==> config.mk <==
export PLATFORM = ihp-sg13g2
export DESIGN_NAME = redmule_z_packer
export DESIGN_NICKNAME = d
export VERILOG_FILES = /design/src/rtl/redmule_pkg.sv /design/src/rtl/redmule_zpack_buf.sv /design/src/rtl/redmule_z_packer.sv
export SDC_FILE = /design/constraint.sdc
export NUM_CORES = 2
export LEC_CHECK = 0
export BUFFER_PORTS_ARGS = -buffer_cell sg13g2_buf_2
export CORE_UTILIZATION = 40
export CTS_CLUSTER_DIAMETER = 30
export DETAILED_ROUTE_END_ITERATION = 10
export PLACE_DENSITY = 0.6
export REMOVE_ABC_BUFFERS = 1
export SYNTH_ARGS = -nofsm -noshare
export SYNTH_HDL_FRONTEND = slang
export SYNTH_SLANG_ARGS = --single-unit
==> constraint.sdc <==
create_clock -name clk_i -period 5.3 [get_ports clk_i]
set_input_delay 1.06 -clock clk_i [delete_from_list [all_inputs] [get_ports clk_i]]
set_output_delay 1.06 -clock clk_i [all_outputs]
set_load 0.01 [all_outputs]
==> src/rtl/redmule_pkg.sv <==
// -----------------------------------------------------------------------------
// redmule_pkg
// Shared types and constants for the RedMulE Z-stream packer.
//   zpack_state_e   : packer control states (IDLE, RUN, DRAIN, DONE)
//   zpack_cfg_t     : latched job configuration {row_len, rows}
//   ZPackInElems    : default elements per engine result beat
//   ZPackOutElems   : default elements per packed Z-stream word
//   ZPackCntW       : width of the row-length / row-count config fields
//   zpack_cfg_valid : a job is only runnable when both config fields are nonzero
// -----------------------------------------------------------------------------
package redmule_pkg;

  localparam int unsigned ZPackInElems  = 4;
  localparam int unsigned ZPackOutElems = 16;
  localparam int unsigned ZPackCntW     = 16;

  typedef enum logic [1:0] {
    ZPACK_IDLE  = 2'd0,
    ZPACK_RUN   = 2'd1,
    ZPACK_DRAIN = 2'd2,
    ZPACK_DONE  = 2'd3
  } zpack_state_e;

  typedef struct packed {
    logic [ZPackCntW-1:0] row_len;
    logic [ZPackCntW-1:0] rows;
  } zpack_cfg_t;

  function automatic logic zpack_cfg_valid(input zpack_cfg_t cfg);
    return (cfg.row_len != {ZPackCntW{1'b0}}) && (cfg.rows != {ZPackCntW{1'b0}});
  endfunction

endpackage

==> src/rtl/redmule_zpack_buf.sv <==
// -----------------------------------------------------------------------------
// redmule_zpack_buf
// Two-entry ready/valid buffer carrying one packed word {strb, data}.
// The caller must not push while full_o is high; a push and a pop in the same
// cycle with one entry stored keeps the occupancy at one.
// Ports:
//   clk_i, rst_ni (sync, active-low), clear_i (sync soft clear)
//   push_i, push_data_i           : write side
//   full_o, empty_o               : occupancy flags
//   out_valid_o, out_data_o,
//   out_ready_i                   : read side (head entry, stable until popped)
// -----------------------------------------------------------------------------
module redmule_zpack_buf #(
  parameter int unsigned DW = 8
) (
  input  logic          clk_i,
  input  logic          rst_ni,
  input  logic          clear_i,
  input  logic          push_i,
  input  logic [DW-1:0] push_data_i,
  output logic          full_o,
  output logic          empty_o,
  output logic          out_valid_o,
  output logic [DW-1:0] out_data_o,
  input  logic          out_ready_i
);

  logic [DW-1:0] mem_q [2];
  logic [1:0]    count_q, count_d;
  logic          wr_ptr_q, wr_ptr_d;
  logic          rd_ptr_q, rd_ptr_d;
  logic          pop_s;

  assign empty_o     = (count_q == 2'd0);
  assign full_o      = (count_q == 2'd2);
  assign out_valid_o = !empty_o;
  assign out_data_o  = mem_q[rd_ptr_q];
  assign pop_s       = out_valid_o && out_ready_i;

  // Pointer and occupancy next-state.
  always_comb begin
    wr_ptr_d = wr_ptr_q;
    rd_ptr_d = rd_ptr_q;
    count_d  = count_q;
    if (push_i) begin
      wr_ptr_d = ~wr_ptr_q;
    end else begin
      wr_ptr_d = wr_ptr_q;
    end
    if (pop_s) begin
      rd_ptr_d = ~rd_ptr_q;
    end else begin
      rd_ptr_d = rd_ptr_q;
    end
    case ({push_i, pop_s})
      2'b10:   count_d = count_q + 2'd1;
      2'b01:   count_d = count_q - 2'd1;
      default: count_d = count_q;
    endcase
  end

  // Storage and pointer registers; clearing zeroes the entries so the output reads 0.
  always_ff @(posedge clk_i) begin
    if (!rst_ni) begin
      mem_q[0] <= {DW{1'b0}};
      mem_q[1] <= {DW{1'b0}};
      wr_ptr_q <= 1'b0;
      rd_ptr_q <= 1'b0;
      count_q  <= 2'd0;
    end else if (clear_i) begin
      mem_q[0] <= {DW{1'b0}};
      mem_q[1] <= {DW{1'b0}};
      wr_ptr_q <= 1'b0;
      rd_ptr_q <= 1'b0;
      count_q  <= 2'd0;
    end else begin
      if (push_i) begin
        mem_q[wr_ptr_q] <= push_data_i;
      end
      wr_ptr_q <= wr_ptr_d;
      rd_ptr_q <= rd_ptr_d;
      count_q  <= count_d;
    end
  end

endmodule

==> src/rtl/redmule_z_packer.sv <==
// -----------------------------------------------------------------------------
// redmule_z_packer
// Packs narrow RedMulE result beats (IN_ELEMS elements) into full Z-stream
// words (OUT_ELEMS elements) with byte strobes. A row end closes the current
// word early; elements past the row length are dropped and their slots stay 0.
// Finished words go through a 2-entry buffer (redmule_zpack_buf).
// Ports:
//   clk_i, rst_ni (sync, active-low), clear_i (sync soft clear, top priority)
//   start_i, cfg_row_len_i, cfg_rows_i : job start and configuration (IDLE only)
//   in_data_i, in_valid_i, in_ready_o  : engine beat stream
//   out_data_o, out_strb_o,
//   out_valid_o, out_ready_i           : packed word stream toward the store path
//   busy_o                             : not IDLE
//   done_o                             : one-cycle completion pulse
// Optional build macro REDMULE_ZPACK_PERF_EN adds perf_stall_o, a saturating
// count of RUN cycles where a beat is offered but cannot be accepted.
// -----------------------------------------------------------------------------
module redmule_z_packer
  import redmule_pkg::*;
#(
  parameter int unsigned BITW      = 16,
  parameter int unsigned IN_ELEMS  = ZPackInElems,
  parameter int unsigned OUT_ELEMS = ZPackOutElems,
  parameter int unsigned CNT_W     = ZPackCntW
) (
  input  logic                        clk_i,
  input  logic                        rst_ni,
  input  logic                        clear_i,
  input  logic                        start_i,
  input  logic [CNT_W-1:0]            cfg_row_len_i,
  input  logic [CNT_W-1:0]            cfg_rows_i,
  input  logic [IN_ELEMS*BITW-1:0]    in_data_i,
  input  logic                        in_valid_i,
  output logic                        in_ready_o,
  output logic [OUT_ELEMS*BITW-1:0]   out_data_o,
  output logic [OUT_ELEMS*BITW/8-1:0] out_strb_o,
  output logic                        out_valid_o,
  input  logic                        out_ready_i,
  output logic                        busy_o,
  output logic                        done_o
`ifdef REDMULE_ZPACK_PERF_EN
  ,
  output logic [31:0]                 perf_stall_o
`endif
);

  localparam int unsigned EB     = BITW / 8;
  localparam int unsigned DATA_W = OUT_ELEMS * BITW;
  localparam int unsigned STRB_W = OUT_ELEMS * EB;
  localparam int unsigned SLOT_W = $clog2(OUT_ELEMS) + 1;

  if ((OUT_ELEMS % IN_ELEMS) != 0) begin : g_elems_chk
    $error("redmule_z_packer: OUT_ELEMS must be a multiple of IN_ELEMS");
  end
  if ((BITW % 8) != 0) begin : g_bitw_chk
    $error("redmule_z_packer: BITW must be a multiple of 8");
  end
  if (CNT_W != ZPackCntW) begin : g_cntw_chk
    $error("redmule_z_packer: CNT_W must match the zpack_cfg_t field width");
  end

  zpack_state_e          state_q, state_d;
  zpack_cfg_t            cfg_q, cfg_d;
  logic [CNT_W-1:0]      elem_cnt_q, elem_cnt_d;
  logic [CNT_W-1:0]      row_cnt_q, row_cnt_d;
  logic [SLOT_W-1:0]     slot_cnt_q, slot_cnt_d;
  logic [DATA_W-1:0]     asm_data_q, asm_data_d;
  logic [STRB_W-1:0]     asm_strb_q, asm_strb_d;

  logic [CNT_W-1:0]      remaining_s;
  logic [IN_ELEMS-1:0]   elem_valid_s;
  logic [DATA_W-1:0]     merged_data_s;
  logic [STRB_W-1:0]     merged_strb_s;
  logic                  row_end_s;
  logic                  slots_full_s;
  logic                  close_s;
  logic                  last_row_s;
  logic                  accept_s;
  logic                  push_s;
  logic                  buf_full_s;
  logic                  buf_empty_s;
  logic [STRB_W+DATA_W-1:0] buf_out_s;

  // Elements left in the current row; elem_cnt_q never reaches row_len inside
  // a row, so this subtraction cannot wrap and no counter needs an extra bit.
  assign remaining_s  = cfg_q.row_len - elem_cnt_q;
  assign row_end_s    = (remaining_s <= CNT_W'(IN_ELEMS));
  assign slots_full_s = (slot_cnt_q == SLOT_W'(OUT_ELEMS - IN_ELEMS));
  assign close_s      = row_end_s || slots_full_s;
  assign last_row_s   = (row_cnt_q == (cfg_q.rows - CNT_W'(1)));

  assign in_ready_o = (state_q == ZPACK_RUN) && !buf_full_s;
  assign accept_s   = in_valid_i && in_ready_o;
  assign push_s     = accept_s && close_s;

  assign busy_o = (state_q != ZPACK_IDLE);
  assign done_o = (state_q == ZPACK_DONE);

  // Merge the incoming beat into the assembly word; masked elements leave
  // their slots untouched (they are already 0 after the previous close).
  always_comb begin
    merged_data_s = asm_data_q;
    merged_strb_s = asm_strb_q;
    for (int k = 0; k < int'(IN_ELEMS); k++) begin
      elem_valid_s[k] = (CNT_W'(k) < remaining_s);
      merged_data_s[(int'(slot_cnt_q) + k)*BITW +: BITW] =
        elem_valid_s[k] ? in_data_i[k*BITW +: BITW]
                        : asm_data_q[(int'(slot_cnt_q) + k)*BITW +: BITW];
      merged_strb_s[(int'(slot_cnt_q) + k)*EB +: EB] =
        elem_valid_s[k] ? {EB{1'b1}}
                        : asm_strb_q[(int'(slot_cnt_q) + k)*EB +: EB];
    end
  end

  // Control FSM next-state together with the packing counters.
  always_comb begin
    state_d    = state_q;
    cfg_d      = cfg_q;
    elem_cnt_d = elem_cnt_q;
    row_cnt_d  = row_cnt_q;
    slot_cnt_d = slot_cnt_q;
    asm_data_d = asm_data_q;
    asm_strb_d = asm_strb_q;
    case (state_q)
      ZPACK_IDLE: begin
        if (start_i) begin
          cfg_d.row_len = cfg_row_len_i;
          cfg_d.rows    = cfg_rows_i;
          elem_cnt_d    = {CNT_W{1'b0}};
          row_cnt_d     = {CNT_W{1'b0}};
          slot_cnt_d    = {SLOT_W{1'b0}};
          asm_data_d    = {DATA_W{1'b0}};
          asm_strb_d    = {STRB_W{1'b0}};
          if (zpack_cfg_valid(cfg_d)) begin
            state_d = ZPACK_RUN;
          end else begin
            state_d = ZPACK_DONE;
          end
        end else begin
          state_d = ZPACK_IDLE;
        end
      end
      ZPACK_RUN: begin
        if (accept_s) begin
          if (close_s) begin
            slot_cnt_d = {SLOT_W{1'b0}};
            asm_data_d = {DATA_W{1'b0}};
            asm_strb_d = {STRB_W{1'b0}};
            if (row_end_s) begin
              elem_cnt_d = {CNT_W{1'b0}};
              row_cnt_d  = row_cnt_q + CNT_W'(1);
              if (last_row_s) begin
                state_d = ZPACK_DRAIN;
              end else begin
                state_d = ZPACK_RUN;
              end
            end else begin
              elem_cnt_d = elem_cnt_q + CNT_W'(IN_ELEMS);
              state_d    = ZPACK_RUN;
            end
          end else begin
            slot_cnt_d = slot_cnt_q + SLOT_W'(IN_ELEMS);
            elem_cnt_d = elem_cnt_q + CNT_W'(IN_ELEMS);
            asm_data_d = merged_data_s;
            asm_strb_d = merged_strb_s;
            state_d    = ZPACK_RUN;
          end
        end else begin
          state_d = ZPACK_RUN;
        end
      end
      ZPACK_DRAIN: begin
        if (buf_empty_s) begin
          state_d = ZPACK_DONE;
        end else begin
          state_d = ZPACK_DRAIN;
        end
      end
      ZPACK_DONE: begin
        state_d = ZPACK_IDLE;
      end
      default: begin
        state_d = ZPACK_IDLE;
      end
    endcase
  end

  // State, latched config, packing counters and assembly register.
  always_ff @(posedge clk_i) begin
    if (!rst_ni) begin
      state_q    <= ZPACK_IDLE;
      cfg_q      <= '{row_len: {CNT_W{1'b0}}, rows: {CNT_W{1'b0}}};
      elem_cnt_q <= {CNT_W{1'b0}};
      row_cnt_q  <= {CNT_W{1'b0}};
      slot_cnt_q <= {SLOT_W{1'b0}};
      asm_data_q <= {DATA_W{1'b0}};
      asm_strb_q <= {STRB_W{1'b0}};
    end else if (clear_i) begin
      state_q    <= ZPACK_IDLE;
      cfg_q      <= '{row_len: {CNT_W{1'b0}}, rows: {CNT_W{1'b0}}};
      elem_cnt_q <= {CNT_W{1'b0}};
      row_cnt_q  <= {CNT_W{1'b0}};
      slot_cnt_q <= {SLOT_W{1'b0}};
      asm_data_q <= {DATA_W{1'b0}};
      asm_strb_q <= {STRB_W{1'b0}};
    end else begin
      state_q    <= state_d;
      cfg_q      <= cfg_d;
      elem_cnt_q <= elem_cnt_d;
      row_cnt_q  <= row_cnt_d;
      slot_cnt_q <= slot_cnt_d;
      asm_data_q <= asm_data_d;
      asm_strb_q <= asm_strb_d;
    end
  end

  redmule_zpack_buf #(
    .DW (STRB_W + DATA_W)
  ) i_buf (
    .clk_i       (clk_i),
    .rst_ni      (rst_ni),
    .clear_i     (clear_i),
    .push_i      (push_s),
    .push_data_i ({merged_strb_s, merged_data_s}),
    .full_o      (buf_full_s),
    .empty_o     (buf_empty_s),
    .out_valid_o (out_valid_o),
    .out_data_o  (buf_out_s),
    .out_ready_i (out_ready_i)
  );

  assign out_data_o = buf_out_s[DATA_W-1:0];
  assign out_strb_o = buf_out_s[STRB_W+DATA_W-1:DATA_W];

`ifdef REDMULE_ZPACK_PERF_EN
  logic [31:0] perf_stall_q;

  // Saturating count of RUN cycles where the engine is held off.
  always_ff @(posedge clk_i) begin
    if (!rst_ni) begin
      perf_stall_q <= 32'd0;
    end else if (clear_i) begin
      perf_stall_q <= 32'd0;
    end else if ((state_q == ZPACK_IDLE) && (state_d == ZPACK_RUN)) begin
      perf_stall_q <= 32'd0;
    end else if ((state_q == ZPACK_RUN) && in_valid_i && !in_ready_o &&
                 (perf_stall_q != 32'hFFFF_FFFF)) begin
      perf_stall_q <= perf_stall_q + 32'd1;
    end else begin
      perf_stall_q <= perf_stall_q;
    end
  end

  assign perf_stall_o = perf_stall_q;
`endif

endmodule
Word level (Yosys, flattened, before mapping)
Memory sizes are Yosys's and may differ from the RTL's. A register that Yosys moved wholly into a read port is not among the register bits. Index checks and enable logic that the tools add are counted.

Memories: 1. Input bits: 102. Register bits after elaboration: 363. Logic and storage cells: 157. RAM bits: 576. Output and inout port bits: 292.

Memory list: i_buf.mem_q (words 2, width 288, read ports 1, clocked after Yosys merged registers in 1, write ports 2, RTL line redmule_zpack_buf.sv:28) `logic [DW-1:0] mem_q [2];`.

Muxes and demuxes: 61. Shifts and indexed selects: 24. $add $sub $neg: 18. Bitwise gates (word level): 5. Magnitude comparators: 5. Reductions and logical operators: 20. Equality and inequality tests: 12.

Operators with widths (number): $bwmux W256 (4); $shift A16 B34 Y256 const A (4); $shiftx A16 B34 Y256 (4); $mux W288 (3); $mux W256 (3); $shiftx A256 B33 Y16 (3); $pmux W256 S2 (1); $reduce_or A288 Y1 (1); $shiftx A256 B10 Y16 (1); $mux W16 (11); $shift A2 B34 Y32 const A (4); $shiftx A2 B34 Y32 (4); $bwmux W32 (4); $neg A32 Y34 (3); $neg A7 Y34 (3); $shiftx A32 B33 Y2 (3); $mux W32 (3); $pmux W16 S2 (2); $pmux W32 S2 (1); $neg A6 Y34 (1); $neg A9 Y34 (1); $lt A1 B16 Y1 const A (2); $lt A2 B16 Y1 const A (2); $reduce_bool A16 Y1 (2); other kinds (33) (75).

Longest topological paths before layout
Word-level depth: 11. Mapped depth: 19. Mapped depth without buffers: 11.

Hierarchy
Synthesis repeated with hierarchy kept, for this count alone.

Cells, all modules: 5505. Area total of the unflattened synthesis: 94823.2 um2.

By module, submodules not included: redmule_zpack_buf (cells each 2854, times used 1, area an instance 55518.8 um2, seq. area each 28462.5 um2); redmule_z_packer (cells each 2651, times used 1, area an instance 39304.3 um2, seq. area each 17391.0 um2).

Worst setup path after synthesis
Ideal clock, no wire load.

Kind: input-to-reg. From: input in_valid_i. To: register elem_cnt_q[15]. Path buffers: 2. Path slack: 2.791 ns. Required time: 5.178 ns. Stages on the path: 12. Arrival time: 2.388 ns. Library setup time: 0.122 ns. Cell sequence: nand3_1 a21oi_1 buf_1 and2_1 buf_1 nand3_1 nor2_1 nand3_1 nor2_1 nand4_1 xor2_1 nor2_1.

Cells in the longest elaborated chain, start to end: 3.

RTL lines: from (decl) (RTL line redmule_z_packer.sv:33) `input logic in_valid_i,`; $logic_and A1 B1 Y1 (RTL line redmule_z_packer.sv:93) `assign accept_s = in_valid_i && in_ready_o;`; $ne A2 B2 Y1 (no source line); $reduce_and A3 Y1 (no source line); to (signal assigned) (RTL line redmule_z_packer.sv:193) `elem_cnt_q <= {CNT_W{1'b0}};`; to (signal assigned) (RTL line redmule_z_packer.sv:201) `elem_cnt_q <= {CNT_W{1'b0}};`; to (signal assigned) (RTL line redmule_z_packer.sv:209) `elem_cnt_q <= elem_cnt_d;`; to (decl) (RTL line redmule_z_packer.sv:64) `logic [CNT_W-1:0] elem_cnt_q, elem_cnt_d;`.

Every way passes these cells. A chain may end at the register's enable or synchronous reset.

Worst setup path after layout
From: register cfg_q[18] (netlist name). To: register asm_data_q[35].

Cells in the longest elaborated chain, start to end: 11. Elaborated cells between the ends (all ways): 22. Those cells by class: 1 x add/sub; 5 x order compare; 4 x shift; 11 x mux; 1 x reduce/logical.

RTL lines: from (decl) (RTL line redmule_z_packer.sv:63) `zpack_cfg_t cfg_q, cfg_d;`; from (signal assigned) (RTL line redmule_z_packer.sv:192) `cfg_q <= '{row_len: {CNT_W{1'b0}}, rows: {CNT_W{1'b0}}};`; from (signal assigned) (RTL line redmule_z_packer.sv:200) `cfg_q <= '{row_len: {CNT_W{1'b0}}, rows: {CNT_W{1'b0}}};`; from (signal assigned) (RTL line redmule_z_packer.sv:208) `cfg_q <= cfg_d;`; $sub A16 B16 Y16 (*) (RTL line redmule_z_packer.sv:86) `assign remaining_s = cfg_q.row_len - elem_cnt_q;`; $lt A1 B16 Y1 (RTL line redmule_z_packer.sv:105) `elem_valid_s[k] = (CNT_W'(k) < remaining_s);`; $mux W16 (RTL line redmule_z_packer.sv:107) `elem_valid_s[k] ? in_data_i[k*BITW +: BITW]`; $shiftx A16 B34 Y256 (RTL line redmule_z_packer.sv:106) `merged_data_s[(int'(slot_cnt_q) + k)*BITW +: BITW] =`; $bwmux W256 (4 in a row) (RTL line redmule_z_packer.sv:106); $mux W256 (*) (RTL line redmule_z_packer.sv:145) `if (close_s) begin`; $mux W256 (*) (RTL line redmule_z_packer.sv:144) `if (accept_s) begin`; $pmux W256 S2 (*) (RTL line redmule_z_packer.sv:124) `case (state_q)`; to (signal assigned) (RTL line redmule_z_packer.sv:196) `asm_data_q <= {DATA_W{1'b0}};`; to (signal assigned) (RTL line redmule_z_packer.sv:204) `asm_data_q <= {DATA_W{1'b0}};`; to (signal assigned) (RTL line redmule_z_packer.sv:212) `asm_data_q <= asm_data_d;`; to (decl) (RTL line redmule_z_packer.sv:67) `logic [DATA_W-1:0] asm_data_q, asm_data_d;`.

Every way passes the cells marked *; elsewhere a longest branch is shown, timed or not. The select of a mux whose other input is x is not followed.

==> results.cfg <==
[detailed_routing]
wl_per_cell_um = 31.8
wl_mm = 231
ant_nets = 0
metal3_wirelength_mm = 106
routed-wl-metal4_mm = 6.82
drc = 0
via_count = 42689
firstDrtPassIters = 5
wl_metal2_mm = 118
vias_per_cell = 5.88
drt_iter0_markers = 2290

[logic_synthesis]
yosysSeqAreaShare_pct = 49.9
yosys-top-cells-count = dfrbpq_1 (936), o21ai_1 (742), nand3_1 (642)
yosysWarnings = 1
syn_area_um2 = 92000
syn_inst = 5284
syn_area_per_cell_um2 = 17.4
ys.flop_type = dfrbpq_1
synthTopCellsByArea = dfrbpq_1 (50%), mux2_1 (8.5%), o21ai_1 (7.3%), nand3_1 (6.3%), nand2_1 (3.9%)
yosysMostFrequentCell = dfrbpq_1
synth_top_area_cell = dfrbpq_1
synthDistinctLibCells = 37
ys_ff_latch = 936
synth_top_area_share_pct = 49.9

[cts]
clock_latency_ns = 0.46
cts-root-buf = buf_16
cts.clk_slew.worst_paths_ns = 0.02
cts_tree = built
cts_buffers = 379
post-cts-setup-buffers = 0
clk_path_buf_depth = 4
clock-sinks = 936
htree_levels = 6
cts_resized = 0
hold_buffers = 0

[worst_setup_path]
cp.arrival_ns = 4.15
path_depth = 14
critPathSlowestCell = o21ai_1
cp-end-kind = flip-flop
critical_path.startpoint = cfg_q[18]
endpoint = asm_data_q[35]
critical_path.startpoint_type = flip-flop
crit_family = compound AO/OA/AOI/OAI gates
worstRegToRegCells = 14
critical_path_class = reg -> reg
cp.required_ns = 5.57
reg2reg_slack_ns = 1.42
cp_cell_sequence = nand2b_2 > a21oi_2 > a221oi_1 > or2_1 > a221oi_1 > nor3_1 > xor2_1 > o21ai_1 > o21ai_1 > buf_1 > buf_1 > buf_1 > nand2_1 > o21ai_1
worst_r2r_startpoint = cfg_q[18]
path_buf_inv = 3
r2r_end = asm_data_q[35]
slowest_delay_ns = 0.66
cp_max_fo = 8

[placement]
place_congestion = 0.507
port_buffers = 393
place_area_um2 = 100000
hpwl_mm = 178

[timing]
setup_viol_count_final = 0
finClkSkew_ns = 0.0520
finalCritPeriodShare_pct = 73.3
slew_violations = 0
max_freq_ghz = 0.258
tns_ns = 0
finalHoldViolations = 0
period_needed_ns = 3.88
tightest_slew_ns = 0.870
drv_fanout = 1
rsz0062_at_grt = false
slew_headroom_pct = 65.3

[run_status]
violations = max-fanout violations
run_status = complete, but fails checks

[floorplanning]
die_y_um = 514
rows = 126
die_w_um = 514
core_um2 = 228000
taps = 0
start_util_pct = 40.3
ioPinCount = 394
die_area_um2 = 265000

[min_path]
hp-start = asm_strb_q[29]
hp-class = reg -> reg
holdPathStages = 1

[cells_and_area]
ff_latch_area_um2 = 45900
nets = 7149
multi_input_comb_area_um2 = 38600
area_delta_synth_final_pct = 30.9
fin_area_um2 = 120000
diodes = 0
fillers = 12518
drive_gt1_share_pct = 12.9

[global_routing]
grt_overflow = 0
antenna_found_initial = 0
grt_max_degree = 17
grt_usage_pct = 11.1
first_global_vias = 44342
grt_pass1_wl_mm = 342

[pwr]
power_density_nw_per_um2 = 216
vdd_drop_max_mv = 8.86
p_leak_nw = 7630

[job]
max-cap-violations = 0
[final cells by class]
class                      instances  share of cell area (%)
sequential                       936                    38.1
inverter                         105                   0.475
clock buffer                     437                    15.9
multi-input combinational       3636                    32.1
timing repair buffer            1053                    6.97
clock inverter                   159                   0.874
tie                              936                    5.64
[cells in the final DEF, fill, tap and decap left out]
master | netlist | final
nor2_2 | 1 | 1
buf_16 | 19 | 406
and4_1 | 8 | 8
tiehi | 1 | 936
nand2b_2 | 2 | 2
xnor2_1 | 27 | 27
buf_1 | 321 | 642
nor2_1 | 207 | 207
or2_1 | 58 | 58
o21ai_1 | 742 | 742
mux4_1 | 57 | 57
nor2b_1 | 43 | 43
buf_2 | 108 | 411
nand3_1 | 642 | 642
inv_1 | 105 | 183
nor4_2 | 1 | 1
nand2_1 | 495 | 495
and2_1 | 209 | 209
or4_1 | 3 | 3
inv_2 | 0 | 70
nor2b_2 | 1 | 1
nand3b_1 | 32 | 32
dfrbpq_1 | 936 | 936
a21oi_1 | 190 | 190
xor2_1 | 24 | 24
nor3_1 | 33 | 33
or3_1 | 4 | 4
a21oi_2 | 1 | 1
a22oi_1 | 26 | 26
nor4_1 | 19 | 19
buf_8 | 51 | 31
a221oi_1 | 14 | 14
mux2_1 | 433 | 433
nand4_1 | 74 | 74
and3_1 | 6 | 6
a21o_1 | 135 | 135
inv_4 | 0 | 11
nand2b_1 | 149 | 149
[layer usage]
metal   share of wire (%)  track usage (%)
Metal5              0.080           0.0230
Metal4                3.0            0.223
Metal3                 46             18.4
Metal2                 51             26.2
[where the power goes]
part / switching [mW] / internal [mW]
Clock: 3.83 / 11.6
Sequential: 0.0148 / 9.62
Combinational: 0.583 / 0.264
Total: 4.43 / 21.5
[per-stage QoR]
stage	hold WS [ns]	cells	setup slack (ns)	utilization, %	power (mW)
final	0.269	7262	1.42	52.8	26.0
after global routing	0.225	7262	0.857	52.8	26.5
after CTS	0.271	7262	1.27	52.8	26.0
after detailed placement	0.264	6666	1.37	43.9	10.5
after global placement	0.264	6666	1.42	43.9	10.5
after floorplan	0.253	5613	-25.70	-	10.3
[worst reg2reg max path: stages, from the launching register on]
cell and delay [ns]:
dfrbpq_1 0.23, nand2b_2 0.13, a21oi_2 0.08, a221oi_1 0.39, or2_1 0.21, a221oi_1 0.09, nor3_1 0.23, xor2_1 0.48
o21ai_1 0.33, o21ai_1 0.66, buf_1 0.32, buf_1 0.17, buf_1 0.22, nand2_1 0.10, o21ai_1 0.06
[state kept, by name, indices dropped and copies added, names as in the netlist, named ones only]
signal / cells
asm_data_q: 256
asm_strb_q: 32
cfg_q: 32
elem_cnt_q: 14
i_buf.count_q: 2
i_buf.mem_q: 576
i_buf.rd_ptr_q: 1
i_buf.wr_ptr_q: 1
row_cnt_q: 16
slot_cnt_q: 3
state_q: 2
[worst min path at each step]
| stage | endpoint | slack (ns) |
|---|---|---|
| after floorplan | asm_strb_q[30] | 0.25 |
| after global placement | asm_strb_q[26] | 0.26 |
| after detailed placement | asm_strb_q[29] | 0.26 |
| after CTS | asm_strb_q[29] | 0.27 |
| after global routing | i_buf.mem_q[0][25] | 0.22 |
| final | asm_strb_q[29] | 0.27 |
[kinds of logic after synthesis]
kind of cell              count (synthesis)  synth area share (%)
muxes                                   490                  10.9
AOI/OAI and AO/OA                      1108                  11.6
other                                     1               0.00789
and+or+nand+nor                        1987                  18.7
buffers and inverters                   711                  8.15
DFF                                     936                  49.9
xor gates and xnor gates                 51                 0.805
Note: power is estimated with default switching activity, not from simulation.
